[config.mk]
export PLATFORM = ihp-sg13g2
export DESIGN_NAME = assoc_cache_control
export DESIGN_NICKNAME = d
export VERILOG_FILES = /design/src/rtl/cache_ctrl_pkg.sv /design/src/rtl/plru_array.sv /design/src/rtl/assoc_cache_control.sv
export SDC_FILE = /design/constraint.sdc
export NUM_CORES = 1
export LEC_CHECK = 0
export ABC_AREA = 1
export BUFFER_PORTS_ARGS = -buffer_cell sg13g2_buf_2
export CAP_MARGIN = 25
export CORE_MARGIN = 24
export CORE_UTILIZATION = 49
export CTS_BUF_LIST = sg13g2_buf_8
export CTS_CLUSTER_DIAMETER = 50
export DETAILED_ROUTE_END_ITERATION = 12
export GPL_TIMING_DRIVEN = 0
export PLACE_DENSITY = 0.85
export REMOVE_ABC_BUFFERS = 1
export SYNTH_ARGS = -nofsm -noshare
export SYNTH_HDL_FRONTEND = slang
export SYNTH_SLANG_ARGS = --single-unit
[constraint.sdc]
create_clock -name clk -period 1.35 [get_ports clk]
set_input_delay 0.0675 -clock clk [delete_from_list [all_inputs] [get_ports clk]]
set_output_delay 0.0675 -clock clk [all_outputs]
set_load 0.05 [all_outputs]
[src/rtl/cache_ctrl_pkg.sv]
// Shared types, constants and width helpers for the set-associative cache controller.
package cache_ctrl_pkg;

   // Controller states
   typedef enum logic [1:0] {
      CHECK     = 2'd0,
      WRITEBACK = 2'd1,
      FILL      = 2'd2
   } state_t;

   // Data array input select
   localparam logic [1:0] DSEL_FILL = 2'b00;
   localparam logic [1:0] DSEL_CPU  = 2'b01;
   localparam logic [1:0] DSEL_NONE = 2'b11;

   // Width of a way index; never narrower than one bit
   function automatic int unsigned way_idx_w(input int unsigned ways);
      return (ways > 1) ? $clog2(ways) : 1;
   endfunction

endpackage

[src/rtl/plru_array.sv]
// Per-set tree pseudo-LRU storage with victim lookup and touch-update port.
module plru_array
   import cache_ctrl_pkg::*;
#(
   parameter int unsigned WAYS    = 4,
   parameter int unsigned S_INDEX = 3
) (
   input  logic                       clk,
   input  logic                       rst,
   input  logic [S_INDEX-1:0]         index,
   output logic [way_idx_w(WAYS)-1:0] victim,
   input  logic                       upd_en,
   input  logic [way_idx_w(WAYS)-1:0] upd_way
);

   localparam int unsigned LVL  = way_idx_w(WAYS);
   localparam int unsigned SETS = 2 ** S_INDEX;

   // Tree nodes 0..WAYS-2 (root 0, children 2n+1/2n+2); top slot is padding held at 0
   logic [WAYS-1:0] plru_q [SETS];
   logic [WAYS-1:0] cur;
   logic [WAYS-1:0] nxt;
   logic [LVL-1:0]  node_v;
   logic [LVL-1:0]  node_u;
   logic [LVL-1:0]  way_sh;
   logic            bit_v;
   logic            dir_u;

   assign cur = plru_q[index];

   // Victim walk: each node bit picks the child the victim lies under (0 = left)
   always_comb begin
      victim = '0;
      node_v = '0;
      bit_v  = 1'b0;
      for (int l = 0; l < LVL; l++) begin
         bit_v  = cur[node_v];
         victim = LVL'({victim, bit_v});
         node_v = LVL'({node_v, 1'b0}) + LVL'(1) + LVL'(bit_v);
      end
   end

   // Touch: along the accessed way's path, point every node at the other subtree
   always_comb begin
      nxt    = cur;
      node_u = '0;
      way_sh = upd_way;
      dir_u  = 1'b0;
      for (int l = 0; l < LVL; l++) begin
         dir_u       = way_sh[LVL-1];
         nxt[node_u] = ~dir_u;
         node_u      = LVL'({node_u, 1'b0}) + LVL'(1) + LVL'(dir_u);
         way_sh      = LVL'({way_sh, 1'b0});
      end
      nxt[WAYS-1] = 1'b0;
   end

   // PLRU state storage, cleared on reset
   always_ff @(posedge clk) begin
      if (rst) begin
         for (int s = 0; s < SETS; s++) begin
            plru_q[s] <= '0;
         end
      end else if (upd_en) begin
         plru_q[index] <= nxt;
      end
   end

endmodule

[src/rtl/assoc_cache_control.sv]
// Control FSM for an N-way set-associative write-back, write-allocate cache.
module assoc_cache_control
   import cache_ctrl_pkg::*;
#(
   parameter int unsigned WAYS    = 4,
   parameter int unsigned S_INDEX = 3
) (
   input  logic                       clk,
   input  logic                       rst,
   input  logic                       mem_read,
   input  logic                       mem_write,
   input  logic [S_INDEX-1:0]         mem_index,
   output logic                       mem_resp,
   output logic                       pmem_read,
   output logic                       pmem_write,
   input  logic                       pmem_resp,
   input  logic [WAYS-1:0]            way_hit,
   input  logic [WAYS-1:0]            way_valid,
   input  logic [WAYS-1:0]            way_dirty,
   output logic [WAYS-1:0]            tag_load,
   output logic [WAYS-1:0]            valid_load,
   output logic [WAYS-1:0]            dirty_load,
   output logic                       dirty_in,
   output logic [WAYS-1:0]            data_we,
   output logic [1:0]                 data_sel,
   output logic                       addr_sel,
   output logic [way_idx_w(WAYS)-1:0] victim_way
);

   localparam int unsigned WW = way_idx_w(WAYS);

   state_t          state_q;
   state_t          state_d;
   logic [WW-1:0]   victim_q;
   logic [WW-1:0]   victim_d;

   logic            req;
   logic            hit_any;
   logic [WW-1:0]   hit_idx;
   logic [WAYS-1:0] hit_oh;
   logic            inv_any;
   logic [WW-1:0]   inv_idx;
   logic [WW-1:0]   miss_victim;
   logic [WW-1:0]   plru_victim;
   logic [WAYS-1:0] victim_oh;
   logic            plru_upd;
   logic [WW-1:0]   plru_way;

   assign req       = mem_read | mem_write;
   assign hit_any   = |way_hit;
   assign inv_any   = ~&way_valid;
   assign hit_oh    = WAYS'(1) << hit_idx;
   assign victim_oh = WAYS'(1) << victim_q;

   // Lowest-index hit way and lowest-index invalid way
   always_comb begin
      hit_idx = '0;
      inv_idx = '0;
      for (int i = WAYS - 1; i >= 0; i--) begin
         if (way_hit[i]) begin
            hit_idx = WW'(i);
         end
         if (!way_valid[i]) begin
            inv_idx = WW'(i);
         end
      end
   end

   // Invalid ways are filled before anything is evicted
   assign miss_victim = inv_any ? inv_idx : plru_victim;

   plru_array #(
      .WAYS    (WAYS),
      .S_INDEX (S_INDEX)
   ) u_plru (
      .clk     (clk),
      .rst     (rst),
      .index   (mem_index),
      .victim  (plru_victim),
      .upd_en  (plru_upd),
      .upd_way (plru_way)
   );

   // State and latched victim registers
   always_ff @(posedge clk) begin
      if (rst) begin
         state_q  <= CHECK;
         victim_q <= '0;
      end else begin
         state_q  <= state_d;
         victim_q <= victim_d;
      end
   end

   // Next-state and datapath control decode
   always_comb begin
      state_d    = state_q;
      victim_d   = victim_q;
      mem_resp   = 1'b0;
      pmem_read  = 1'b0;
      pmem_write = 1'b0;
      tag_load   = '0;
      valid_load = '0;
      dirty_load = '0;
      dirty_in   = 1'b0;
      data_we    = '0;
      data_sel   = DSEL_NONE;
      addr_sel   = 1'b0;
      victim_way = victim_q;
      plru_upd   = 1'b0;
      plru_way   = victim_q;

      unique case (state_q)
         CHECK: begin
            if (req) begin
               if (hit_any) begin
                  mem_resp = 1'b1;
                  plru_upd = 1'b1;
                  plru_way = hit_idx;
                  // Write takes priority when both request lines are raised
                  if (mem_write) begin
                     data_we    = hit_oh;
                     data_sel   = DSEL_CPU;
                     dirty_load = hit_oh;
                     dirty_in   = 1'b1;
                  end
               end else begin
                  victim_d = miss_victim;
                  if (way_valid[miss_victim] && way_dirty[miss_victim]) begin
                     state_d = WRITEBACK;
                  end else begin
                     state_d = FILL;
                  end
               end
            end
         end

         WRITEBACK: begin
            pmem_write = 1'b1;
            addr_sel   = 1'b1;
            if (pmem_resp) begin
               state_d = FILL;
            end
         end

         FILL: begin
            pmem_read = 1'b1;
            data_sel  = DSEL_FILL;
            if (pmem_resp) begin
               data_we    = victim_oh;
               tag_load   = victim_oh;
               valid_load = victim_oh;
               dirty_load = victim_oh;
               plru_upd   = 1'b1;
               state_d    = CHECK;
            end
         end

         default: begin
            state_d = CHECK;
         end
      endcase
   end

   // Datapath must never report more than one matching way
   hit_onehot_a: assert property (@(posedge clk) disable iff (rst)
      (req && state_q == CHECK) |-> $onehot0(way_hit));

endmodule
After elaboration in Yosys (flattened, before gate mapping)

Memory sizes are Yosys's and may differ from the RTL's.
Cells that the tools add are included.
W data, S select, Z words.

Bits in registers: 4
Bits in writable memories: 24
Bits of input ports: 20
Output and inout bits: 25
Memories kept: 1

Memories:

| memory        | depth | width | rd ports | clocked after Yosys merged registers in | wr ports | RTL line         | RTL |
|---|---|---|---|---|---|---|---|
| u_plru.plru_q | 8     | 3     | 1        | 0                                       | 8        | plru_array.sv:20 | `logic [WAYS-1:0] plru_q [SETS];` |

Add/sub/neg operators: 2
$lt $le $gt $ge: 4
Eq/ne operators: 6
Shift operators: 2
Muxes and demuxes: 56
Bitwise gates (word level): 4
Reduce and logical (&&, ||, !) cells: 8

Operator list:

| cell                  | count |
|---|---|
| $mux W2               | 20 |
| $mux W1               | 20 |
| $mux W4               | 5 |
| $lt A2 B3 Y1 const B  | 3 |
| $ne A2 B2 Y1 const B  | 4 |
| $pmux W4 S2           | 1 |
| $reduce_and A4 Y1     | 2 |
| $shl A1 B2 Y4 const A | 2 |
| $bmux W1 S2           | 3 |
| $mux W3               | 2 |
| $pmux W2 S3           | 1 |
| $add A1 B1 Y2 const A | 2 |
| $bwmux W4             | 1 |
| $pmux W2 S2           | 1 |
| $reduce_or A4 Y1      | 1 |
| $not A1 Y1            | 3 |
| $reduce_and A3 Y1     | 1 |
| $reduce_or A3 Y1      | 1 |
| $demux W1 S2          | 1 |
| $eq A2 B1 Y1 const B  | 1 |
| $eq A2 B2 Y1 const B  | 1 |
| $ge A2 B1 Y1 const B  | 1 |
| $logic_and A1 B1 Y1   | 2 |
| $logic_not A2 Y1      | 1 |
| other kinds (2)       | 2 |

Longest topological paths before layout

Gate-level depths: netlist of the first run.

Depth after elaboration: 14
Mapped depth: 16
Gate-level depth less buffers: 16

Cells and area by module

From an unflattened synthesis of the first run, not the netlist that was laid out.

Cell total of the unflattened synthesis: 289
Area, all modules: 3592.5 um^2

By module, submodules not included:

| module              | instances | cells each | area each (um^2) |
|---|---|---|---|
| plru_array          | 1         | 187        | 2609.1 |
| assoc_cache_control | 1         | 102        | 983.4 |

Worst setup path before layout of the first run

Ideal clock, no wire load.

Path kind: flip-flop to output port
From: register state_q[1]
To: output dirty_load[2]
Arrival time: 2.126 ns
Data required time: 1.283 ns
Slack: -0.844 ns
Cell stages (with the launch flop): 9
Path through: dfrbpq_1 inv_1 nor2_1 inv_1 nor2_1 nand2_1 nor2_1 a21o_1 buf_1

Cells in the longest elaborated chain, start to end: 2

Ends and longest elaborated chain:

| element                                                 | RTL line                  | RTL |
|---|---|---|
| start: declaration                                      | assoc_cache_control.sv:32 | `state_t state_q;` |
| start signal: assignment                                | assoc_cache_control.sv:90 | `state_q <= state_d;` |
| $eq A2 B2 Y1 / $logic_not A2 Y1 (equally long branches) | --                        |  |
| $pmux W4 S2 *                                           | --                        |  |
| end: declaration                                        | assoc_cache_control.sv:22 | `output logic [WAYS-1:0] dirty_load,` |

Every way passes the cells marked *; elsewhere a longest branch is shown, timed or not.

==> impl_metrics.py, run 1 <==
metrics = {
    "status": {
        "status": "complete, no violations",
    },
    "clocking": {
        "cts_tree": "done",
        "htreeDepth": 2,
        "postCtsHoldBufs": 0,
        "cts_sinks": 28,
        "clkTransAtPathRegs_ps": 30,
        "clkLatencyLatePin_ps": 140,
        "root_buffer": "buf_8",
        "numCtsBuffers": 5,
        "cts_max_path_buffers": 2,
    },
    "timing": {
        "hold_violations": 0,
        "slew_headroom": 0.897,
        "final.setup.worst_slack_ps": 103,
        "post-route-period-util": 0.924,
        "fin_crit_ps": 1250,
        "fmax_mhz": 802,
        "final-setup-viol-count": 0,
        "worstMarginPinSlew_ps": 258,
        "drv_slew": 0,
        "clock_skew_ps": 3.51,
        "drv_fanout": 0,
    },
    "critical_path": {
        "crit_path_max_fanout": 8,
        "crit_slowest_cell": "mux2_2",
        "end_kind": "register",
        "path_class": "register to register",
        "cp_data_arrival_time_ps": 1260,
        "crit_chain": "nor2_2 -> o21ai_1 -> a21oi_1 -> inv_1 -> a21oi_2 -> buf_8 -> mux2_2 -> o21ai_1",
        "start_kind": "register",
        "cp.required_ps": 1360,
        "path_common_cell": "o21ai_1",
        "slowest_delay_ps": 240,
    },
    "synthesis": {
        "synth_seq_cells": 28,
        "yosysTopAreaCell": "dfrbpq_1",
        "synthTopCellsByArea": "dfrbpq_1 (39%), nor2_1 (11%), nand2_1 (10%)",
        "synth_top_area_frac": 0.390,
        "synth_ff_type": "dfrbpq_1",
        "syn_inst": 287,
        "synthesis.area_sq_um": 3520,
        "ys_warn_count": 1,
        "syn_area_per_cell_sq_um": 12.3,
        "synth_cell_type_count": 25,
        "yosysSeqAreaShare": 0.390,
    },
    "grt": {
        "track_usage": 0.0572,
        "grt_first_pass_wirelength_um": 11500,
        "grt_max_degree": 9,
        "antenna_found_initial": 0,
        "grt_pass1_vias": 1837,
        "globalRouteOverflowTotal": 0,
    },
    "run": {
        "drv_cap": 0,
    },
    "route": {
        "route.antenna.remaining_nets": 0,
        "routedWlPerCell_um": 19.8,
        "wl_um": 7190,
        "drt_first_pass_iters": 4,
        "route.metal3.wl_um": 2890,
        "metal2Wirelength_um": 4110,
        "first_iter_violations": 133,
        "vias_per_cell": 5.26,
        "remaining_drc_errors": 0,
        "dr_wl_metal4_um": 180,
        "vias": 1911,
        "top_layer": "Metal4",
    },
    "place": {
        "hpwl_um": 5770,
        "gp_congestion": 0.529,
        "port_buffers": 44,
        "pre_cts_ws_ps": -290,
    },
    "power": {
        "p_leak_uw": 0.172,
        "power.density_nw_per_um2": 454,
        "max-vdd-ir-drop_uv": 4520,
    },
    "die": {
        "ios": 45,
        "dieHeight_um": 133,
        "dieArea_sq_um": 17600,
        "die_w_um": 133,
        "coreArea_sq_um": 6710,
        "row_count": 21,
        "initial_core_util": 0.525,
        "n_tap_cell": 0,
    },
    "finish": {
        "areaGrowthSynthToFinish_pct": 21.0,
        "drive_above_1_share": 0.234,
        "fillerInstances": 385,
        "fin_util": 0.635,
        "nNetsFinal": 385,
        "antenna_cells": 0,
    },
    "min_path": {
        "min_path_type": "primary input to register",
    },
}
-- synthesized netlist by cell type, types with 2 or more instances --
cell / instances
buf_2: 3
nor3_1: 4
nand4_1: 2
nand2_2: 8
nand2_1: 50
a21oi_1: 6
dfrbpq_1: 28
mux2_1: 2
a21o_1: 3
inv_2: 2
inv_1: 34
nand3_1: 17
o21ai_1: 31
nand2b_1: 2
nor2_1: 53
nor2_2: 4
buf_1: 10
nor2b_2: 2
nor2b_1: 19
a21oi_2: 2
-- power by group --
| group | total, uW | internal (uW) | switching, uW |
|---|---|---|---|
| Clock | 459 | 273 | 185 |
| Sequential | 1180 | 1160 | 12.5 |
| Combinational | 296 | 103 | 193 |
-- critical path: cells and delay by family (launching register included) --
family / cells / cell delay (ps)
AOI/OAI and AO/OA: 4 / 420
and+or+nand+nor: 1 / 80
DFF: 1 / 210
buffers and inverters: 2 / 150
muxes: 1 / 240
-- metal layers --
layer | up-vias | GRT usage
Metal5 | - | 0
Metal4 | 0 | 0.000261
Metal3 | 34 | 0.0860
Metal2 | 835 | 0.150
Metal1 | 1042 | -
-- stage by stage --
stage | instance area (sq um) | setup TNS, ps | cells | hold slack (ps) | total power (uW)
3_3_place_gp | 3940 | -2850 | 343 | 278 | 1440
2_1_floorplan | 3550 | -20490 | 299 | 117 | 1360
5_1_grt | 4260 | -21.4 | 363 | 75.8 | 2010
3_5_place_dp | 3980 | -4930 | 348 | 230 | 1450
6_report | 4260 | 0 | 363 | 81.8 | 1930
4_1_cts | 4150 | 0 | 355 | 76.1 | 1920
-- placed cells by master, fill, tap and decap left out --
cell and instances:
a21oi_1 6, buf_8 7, buf_4 2, a221oi_1 1, nand4_1 2, nor2b_2 2, buf_2 45, nor2b_1 19
buf_1 10, dfrbpq_2 2, inv_2 3, nand3_1 17, tiehi 28, mux2_2 1, nor3_1 4, a21o_1 3
a21oi_2 2, o21ai_1 31, inv_1 33, mux2_1 1, dfrbpq_1 26, nor2_1 46, nor2_2 11, nand2b_1 2
nand2_2 9, inv_4 1, nand2_1 49
-- layout make-up --
cell class,count,area [sq um],area share
Inverter,37,212,0.0499
Timing Repair Buffer,59,557,0.131
Clock buffer,5,118,0.0277
Multi-Input combinational cell,206,1790,0.421
Sequential cell,28,1380,0.323
Tie cell,28,203,0.0477
-- logic make-up (layout without fill, tap and decap cells) --
kind of cell,count (synthesis),count (layout),synth area share
muxes,2,2,0.0103
DFF,28,28,0.390
buffers and inverters,52,101,0.108
other,1,28,0.00206
and+or+nand+nor,161,161,0.371
AOI/OAI and AO/OA,43,43,0.119
-- flip-flops by register name (all words and copies together) (netlist names) --
signal	cells
u_plru.plru_q	24
state_q	2
victim_way	2
-- final timing paths --
path	to	start	cells after the start	slack [ps]
setup / recovery	u_plru.plru_q[7][1]	state_q[0]	8	100
hold / removal	state_q[1]	rst	2	80
setup reg to reg	u_plru.plru_q[7][1]	state_q[0]	8	100
hold reg to reg	u_plru.plru_q[3][1]	u_plru.plru_q[3][1]	2	290
-- what timing repair did --
action,4_1_cts,5_1_grt
setup buffers,2,8
pin swaps,1,7
resized for setup,5,15
setup endpoints to repair,24,34
gates cloned,0,0
Note: power is estimated with default switching activity, not from simulation.
==> inputs of run 2 (changes only) <==
--- a/config.mk
+++ b/config.mk
@@ -6,7 +6,7 @@
 export NUM_CORES = 1
 export LEC_CHECK = 0
 export ABC_AREA = 1
-export BUFFER_PORTS_ARGS = -buffer_cell sg13g2_buf_2
+export BUFFER_PORTS_ARGS = -buffer_cell sg13g2_buf_1
 export CAP_MARGIN = 25
 export CORE_MARGIN = 24
 export CORE_UTILIZATION = 49
==> run 2 against run 1 <==
Design area shrank 0.94%. Setup slack lost 43 ps. Critical path depth is the same. Clock skew is essentially flat. Worst hold slack gained 160 ps. Cell count is the same. Critical path type is now register to output port. Critical endpoint is now data_we[2].
==> impl_metrics.py, run 2 (same netlist as run 1, synthesis figures left out) <==
metrics = {
    "power": {
        "max-vdd-ir-drop_uv": 7230,
        "p_leak_uw": 0.173,
        "power.density_nw_per_um2": 458,
    },
    "critical_path": {
        "crit_slowest_cell": "dfrbpq_2",
        "crit_path_max_fanout": 6,
        "path_common_cell": "nor2_1",
        "crit_chain": "inv_1 -> nor2_1 -> inv_1 -> nor2_1 -> nand2_1 -> nor2_1 -> a21o_1 -> buf_1",
        "critical_path.top_delay_family": "simple AND/OR/NAND/NOR gates",
        "end_kind": "output port",
        "start_kind": "register",
        "path_buf_inv": 3,
        "path_class": "register to output port",
        "cp_data_arrival_time_ps": 1220,
        "slowest_delay_ps": 220,
        "cp.required_ps": 1280,
    },
    "timing": {
        "clock_skew_ps": 3.43,
        "final-setup-viol-count": 0,
        "fin_crit_ps": 1290,
        "fin_setup_tns_ps": 0,
        "fmax_mhz": 775,
        "drv_fanout": 0,
        "worstMarginPinSlew_ps": 237,
        "rsz0062_at_grt": "true",
        "hold_violations": 0,
        "post-route-period-util": 0.956,
        "drv_slew": 0,
        "slew_headroom": 0.906,
    },
    "grt": {
        "antenna_found_initial": 0,
        "grt_first_pass_wirelength_um": 11200,
        "grt_pass1_vias": 1744,
        "grt_max_degree": 9,
        "globalRouteOverflowTotal": 0,
        "track_usage": 0.0563,
    },
    "min_path": {
        "min_path_type": "primary input to register",
    },
    "clocking": {
        "cts_tree": "done",
        "cts_sinks": 28,
        "clkLatencyLatePin_ps": 140,
        "numCtsBuffers": 5,
        "clkTransAtPathRegs_ps": 30,
        "cts_max_path_buffers": 2,
        "root_buffer": "buf_8",
        "htreeDepth": 2,
    },
    "finish": {
        "largest_register_ffs": 24,
        "regMostFlops": "u_plru.plru_q",
        "fillerInstances": 369,
        "layout_commonest_cell": "nor2_1",
        "drive_above_1_share": 0.140,
        "areaGrowthSynthToFinish_pct": 19.9,
        "finalInstanceArea_sq_um": 4220,
        "mostFrequentLayoutCells": "nor2_1 (47), nand2_1 (46), buf_1 (46)",
        "antenna_cells": 0,
        "nNetsFinal": 385,
    },
    "die": {
        "ios": 45,
        "coreArea_sq_um": 6710,
        "row_count": 21,
        "initial_core_util": 0.525,
        "dieHeight_um": 133,
        "dieArea_sq_um": 17600,
        "die_w_um": 133,
        "n_tap_cell": 0,
    },
    "place": {
        "gp_congestion": 0.529,
        "hpwl_um": 5730,
        "place_area_sq_um": 3900,
        "port_buffers": 44,
    },
    "route": {
        "vias_per_cell": 5.35,
        "route.antenna.remaining_nets": 0,
        "wl_um": 7340,
        "first_iter_violations": 93,
        "vias": 1943,
        "routedWlPerCell_um": 20.2,
        "drt_first_pass_iters": 4,
        "remaining_drc_errors": 0,
    },
    "status": {
        "status": "complete, no violations",
    },
    "run": {
        "drv_cap": 0,
    },
}
-- run 2: worst min-delay path, delay by kind of cell --
family                 cells  cell delay, ps
and+or+nand+nor            2             130
buffers and inverters      1             110
AOI/OAI and AO/OA          1              40
-- run 2: metrics by stage --
stage	worst slack, ps	utilization	hold slack, ps	std cells	total power (uW)
2_1_floorplan	-1050	-	117	299	1360
3_3_place_gp	-161	0.576	278	343	1430
3_5_place_dp	-291	0.582	283	348	1440
4_1_cts	15.8	0.607	232	355	1920
5_1_grt	-31.5	0.629	264	363	2000
6_report	59.4	0.629	241	363	1930
-- run 2: cell type report --
type	count	area (sq um)	share of cell area
inverter	37	212	0.0503
sequential	28	1380	0.326
timing repair buffer	59	510	0.121
tie	28	203	0.0482
clock buffer	5	118	0.0280
multi-input combinational	206	1800	0.426
-- run 2: path summary, 6_finish.rpt --
kind / from / to / slack [ps] / cells after the start
hold reg to reg: u_plru.plru_q[6][1] / u_plru.plru_q[6][1] / 290 / 2
hold / removal: rst / u_plru.plru_q[3][1] / 240 / 4
setup reg to reg: state_q[0] / u_plru.plru_q[7][1] / 100 / 8
setup / recovery: state_q[1] / data_we[2] / 60 / 8
-- run 2: per-layer routing --
layer | vias up | share of wire | global-route usage | wire length (um)
Metal1 | 1041 | - | - | -
Metal2 | 844 | 0.57 | 0.155 | 4170
Metal3 | 58 | 0.39 | 0.0791 | 2840
Metal4 | 0 | 0.045 | 0 | 330
Metal5 | - | 0 | 0 | 0
-- run 2: timing repair --
action | in CTS | in global routing
setup buffers | 2 | 8
setup endpoints to repair | 24 | 37
resized for setup | 5 | 27
hold buffers | 0 | 0
pin swaps | 1 | 7
-- run 2: power breakdown --
part	internal (uW)	total, uW	switching (uW)
clock	274	463	189
sequential	1160	1180	13.2
combinational	97.4	291	194
total	1530	1930	396
==> inputs of run 3 (changes only) <==
--- a/config.mk
+++ b/config.mk
@@ -16,6 +16,7 @@
 export GPL_TIMING_DRIVEN = 0
 export PLACE_DENSITY = 0.85
 export REMOVE_ABC_BUFFERS = 1
+export SLEW_MARGIN = 10
 export SYNTH_ARGS = -nofsm -noshare
 export SYNTH_HDL_FRONTEND = slang
 export SYNTH_SLANG_ARGS = --single-unit
==> constraint.sdc (replaced) <==
create_clock -name clk -period 1.2 [get_ports clk]
set_input_delay 0.06 -clock clk [delete_from_list [all_inputs] [get_ports clk]]
set_output_delay 0.06 -clock clk [all_outputs]
set_load 0.05 [all_outputs]
==> run 3 against run 2 <==
The flow now finishes with violations (negative setup slack). Highest routed layer unchanged. Largest cell class unchanged. Clock power rose by 15%. Largest power group unchanged. Sequential cell count unchanged. Design area rose by 10%. Clock skew is 1.1 ps higher. Global-route usage rose by 0.42 points. Critical path depth grew 9. Non-clock buffer count grew 19. Via count up 12%.
==> impl_metrics.py, run 3 (same netlist as run 1, synthesis figures left out) <==
metrics = {
    "status": {
        "status": "finished, violations left",
        "violations": "negative setup slack",
    },
    "die": {
        "ios": 45,
        "n_tap_cell": 0,
        "row_count": 21,
        "dieArea_sq_um": 17600,
        "die_w_um": 133,
        "initial_core_util": 0.525,
        "dieHeight_um": 133,
        "coreArea_sq_um": 6710,
    },
    "critical_path": {
        "path_class": "primary input to register",
        "rr_endpoint": "state_q[0]",
        "r2r_slack_ps": -60,
        "cp_data_arrival_time_ps": 1290,
        "r2r_cells": 12,
        "crit_path_max_fanout": 6,
        "start_kind": "primary input",
        "cp.required_ps": 1220,
        "end_kind": "register",
        "r2r_start": "u_plru.plru_q[1][2]",
    },
    "timing": {
        "clock_skew_ps": 4.55,
        "rsz0062_at_grt": "true",
        "fin_setup_tns_ps": -409,
        "final-setup-viol-count": 13,
        "fin_crit_ps": 1280,
        "worstMarginPinSlew_ps": 236,
        "drv_slew": 0,
        "drv_fanout": 0,
        "hold_violations": 0,
        "post-route-period-util": 1.06,
        "final.setup.worst_slack_ps": -75.1,
        "slew_headroom": 0.906,
        "fmax_mhz": 784,
    },
    "route": {
        "routedWlPerCell_um": 23.3,
        "drt_first_pass_iters": 4,
        "route.antenna.remaining_nets": 0,
        "wl_um": 8910,
        "vias": 2175,
        "vias_per_cell": 5.69,
        "remaining_drc_errors": 0,
        "first_iter_violations": 196,
    },
    "finish": {
        "drive_above_1_share": 0.238,
        "largest_register_ffs": 24,
        "mostFrequentLayoutCells": "buf_1 (59), nand2_1 (44), o21ai_1 (31)",
        "final_cell_count_no_fill": 382,
        "areaGrowthSynthToFinish_pct": 32.3,
        "antenna_cells": 0,
        "layout_commonest_cell": "buf_1",
        "regMostFlops": "u_plru.plru_q",
        "fillerInstances": 319,
        "nNetsFinal": 404,
    },
    "grt": {
        "grtUsagemetal3": 0.0826,
        "grt_max_degree": 9,
        "grt-busiest-layer": "Metal2",
        "globalRouteOverflowTotal": 0,
        "track_usage": 0.0605,
        "grt_first_pass_wirelength_um": 12100,
        "grt_pass1_vias": 1867,
        "gr-usage-metal2": 0.170,
        "antenna_found_initial": 0,
        "metal4_usage": 0,
    },
    "min_path": {
        "min_from": "rst",
        "worstHoldEndpoint": "u_plru.plru_q[7][0]",
        "min_path_type": "primary input to register",
        "min_path_cells": 4,
    },
    "power": {
        "power.share.sequential": 0.590,
        "max-vdd-ir-drop_uv": 6220,
        "power.density_nw_per_um2": 483,
        "power_switching_uw": 482,
        "clkPwrFrac": 0.236,
        "combPwrFrac": 0.174,
        "swShare": 0.215,
        "p_leak_uw": 0.159,
        "p_int_uw": 1770,
    },
    "clocking": {
        "cts_max_path_buffers": 2,
        "root_buffer": "buf_8",
        "clkLatencyLatePin_ps": 150,
        "htreeDepth": 2,
        "cts_sinks": 28,
        "cts_tree": "done",
        "clkTransAtPathRegs_ps": 30,
        "postCtsHoldBufs": 0,
        "numCtsBuffers": 5,
    },
    "place": {
        "gp_congestion": 0.529,
        "port_buffers": 44,
        "dp.cells": 348,
        "hpwl_um": 5730,
    },
    "run": {
        "drv_cap": 0,
    },
}
-- run 3: cell count changes in the layout (fill, tap and decap cells not counted), moves of 3 or more --
cell / change
dfrbpq_2: +5
buf_1: +13
dfrbpq_1: -5
buf_4: +8
nor2_2: +17
inv_2: +3
inv_1: -5
buf_2: -4
buf_16: +4
nor2_1: -17
-- run 3: stage by stage --
step | hold slack [ps] | setup WS [ps] | util | power [uW] | area [sq um]
final | 226 | -75.1 | 0.694 | 2250 | 4660
after global routing | 243 | -136 | 0.694 | 2320 | 4660
after CTS | 224 | -8.21 | 0.634 | 2180 | 4250
after detailed placement | 283 | -441 | 0.582 | 1620 | 3900
after global placement | 278 | -311 | 0.576 | 1610 | 3860
after floorplan | 110 | -1190 | - | 1530 | 3550
-- run 3: how the worst max path moves through the flow --
stage | startpoint | to | cells after the start
finish | mem_index[0] | state_q[1] | 17
floorplan | state_q[1] | data_we[2] | 7
global placement | state_q[0] | u_plru.plru_q[7][2] | 7
detailed placement | state_q[0] | u_plru.plru_q[0][1] | 8
global route | mem_index[1] | state_q[1] | 18
CTS | state_q[1] | data_we[2] | 8
-- run 3: repair_timing --
| item | in CTS | in global routing |
|---|---|---|
| setup buffers | 17 | 14 |
| pin swaps | 7 | 21 |
| resized for setup | 26 | 64 |
| endpoints found under the setup margin | 42 | 42 |
-- run 3: per-layer routing --
layer,wire length (um),vias to the layer above
Metal1,-,1084
Metal2,5100,980
Metal3,3170,111
Metal4,643,0
Metal5,0,-
-- run 3: worst max-delay path, cell delays in order --
cell and delay (ps):
buf_16 60, buf_16 70, inv_8 30, nand3_1 190, nor2b_1 100, nor2_1 70, nand2_1 60, nor2_2 40
nand2_1 30, nand3_1 140, nand2_2 70, nand2b_1 70, nand3_1 50, nand2_2 80, nand2_2 50, nand2_2 50
a21oi_2 60
-- run 3: area by class of cell --
| class | count | area, sq um | share of cell area |
|---|---|---|---|
| tie cells | 28 | 203 | 0.0436 |
| clock buffers | 5 | 118 | 0.0253 |
| repair buffers | 78 | 818 | 0.176 |
| flip-flops and latches | 28 | 1380 | 0.297 |
| multi-input cells | 206 | 1890 | 0.406 |
| inverters | 37 | 243 | 0.0522 |
-- run 3: power groups by stage --
stage                     logic [uW]  registers (uW)  clock network [uW]
after floorplan                  194            1330                   0
after global placement           273            1330                   0
after detailed placement         285            1330                   0
after CTS                        324            1320                 532
after global routing             418            1330                 574
final                            391            1330                 531
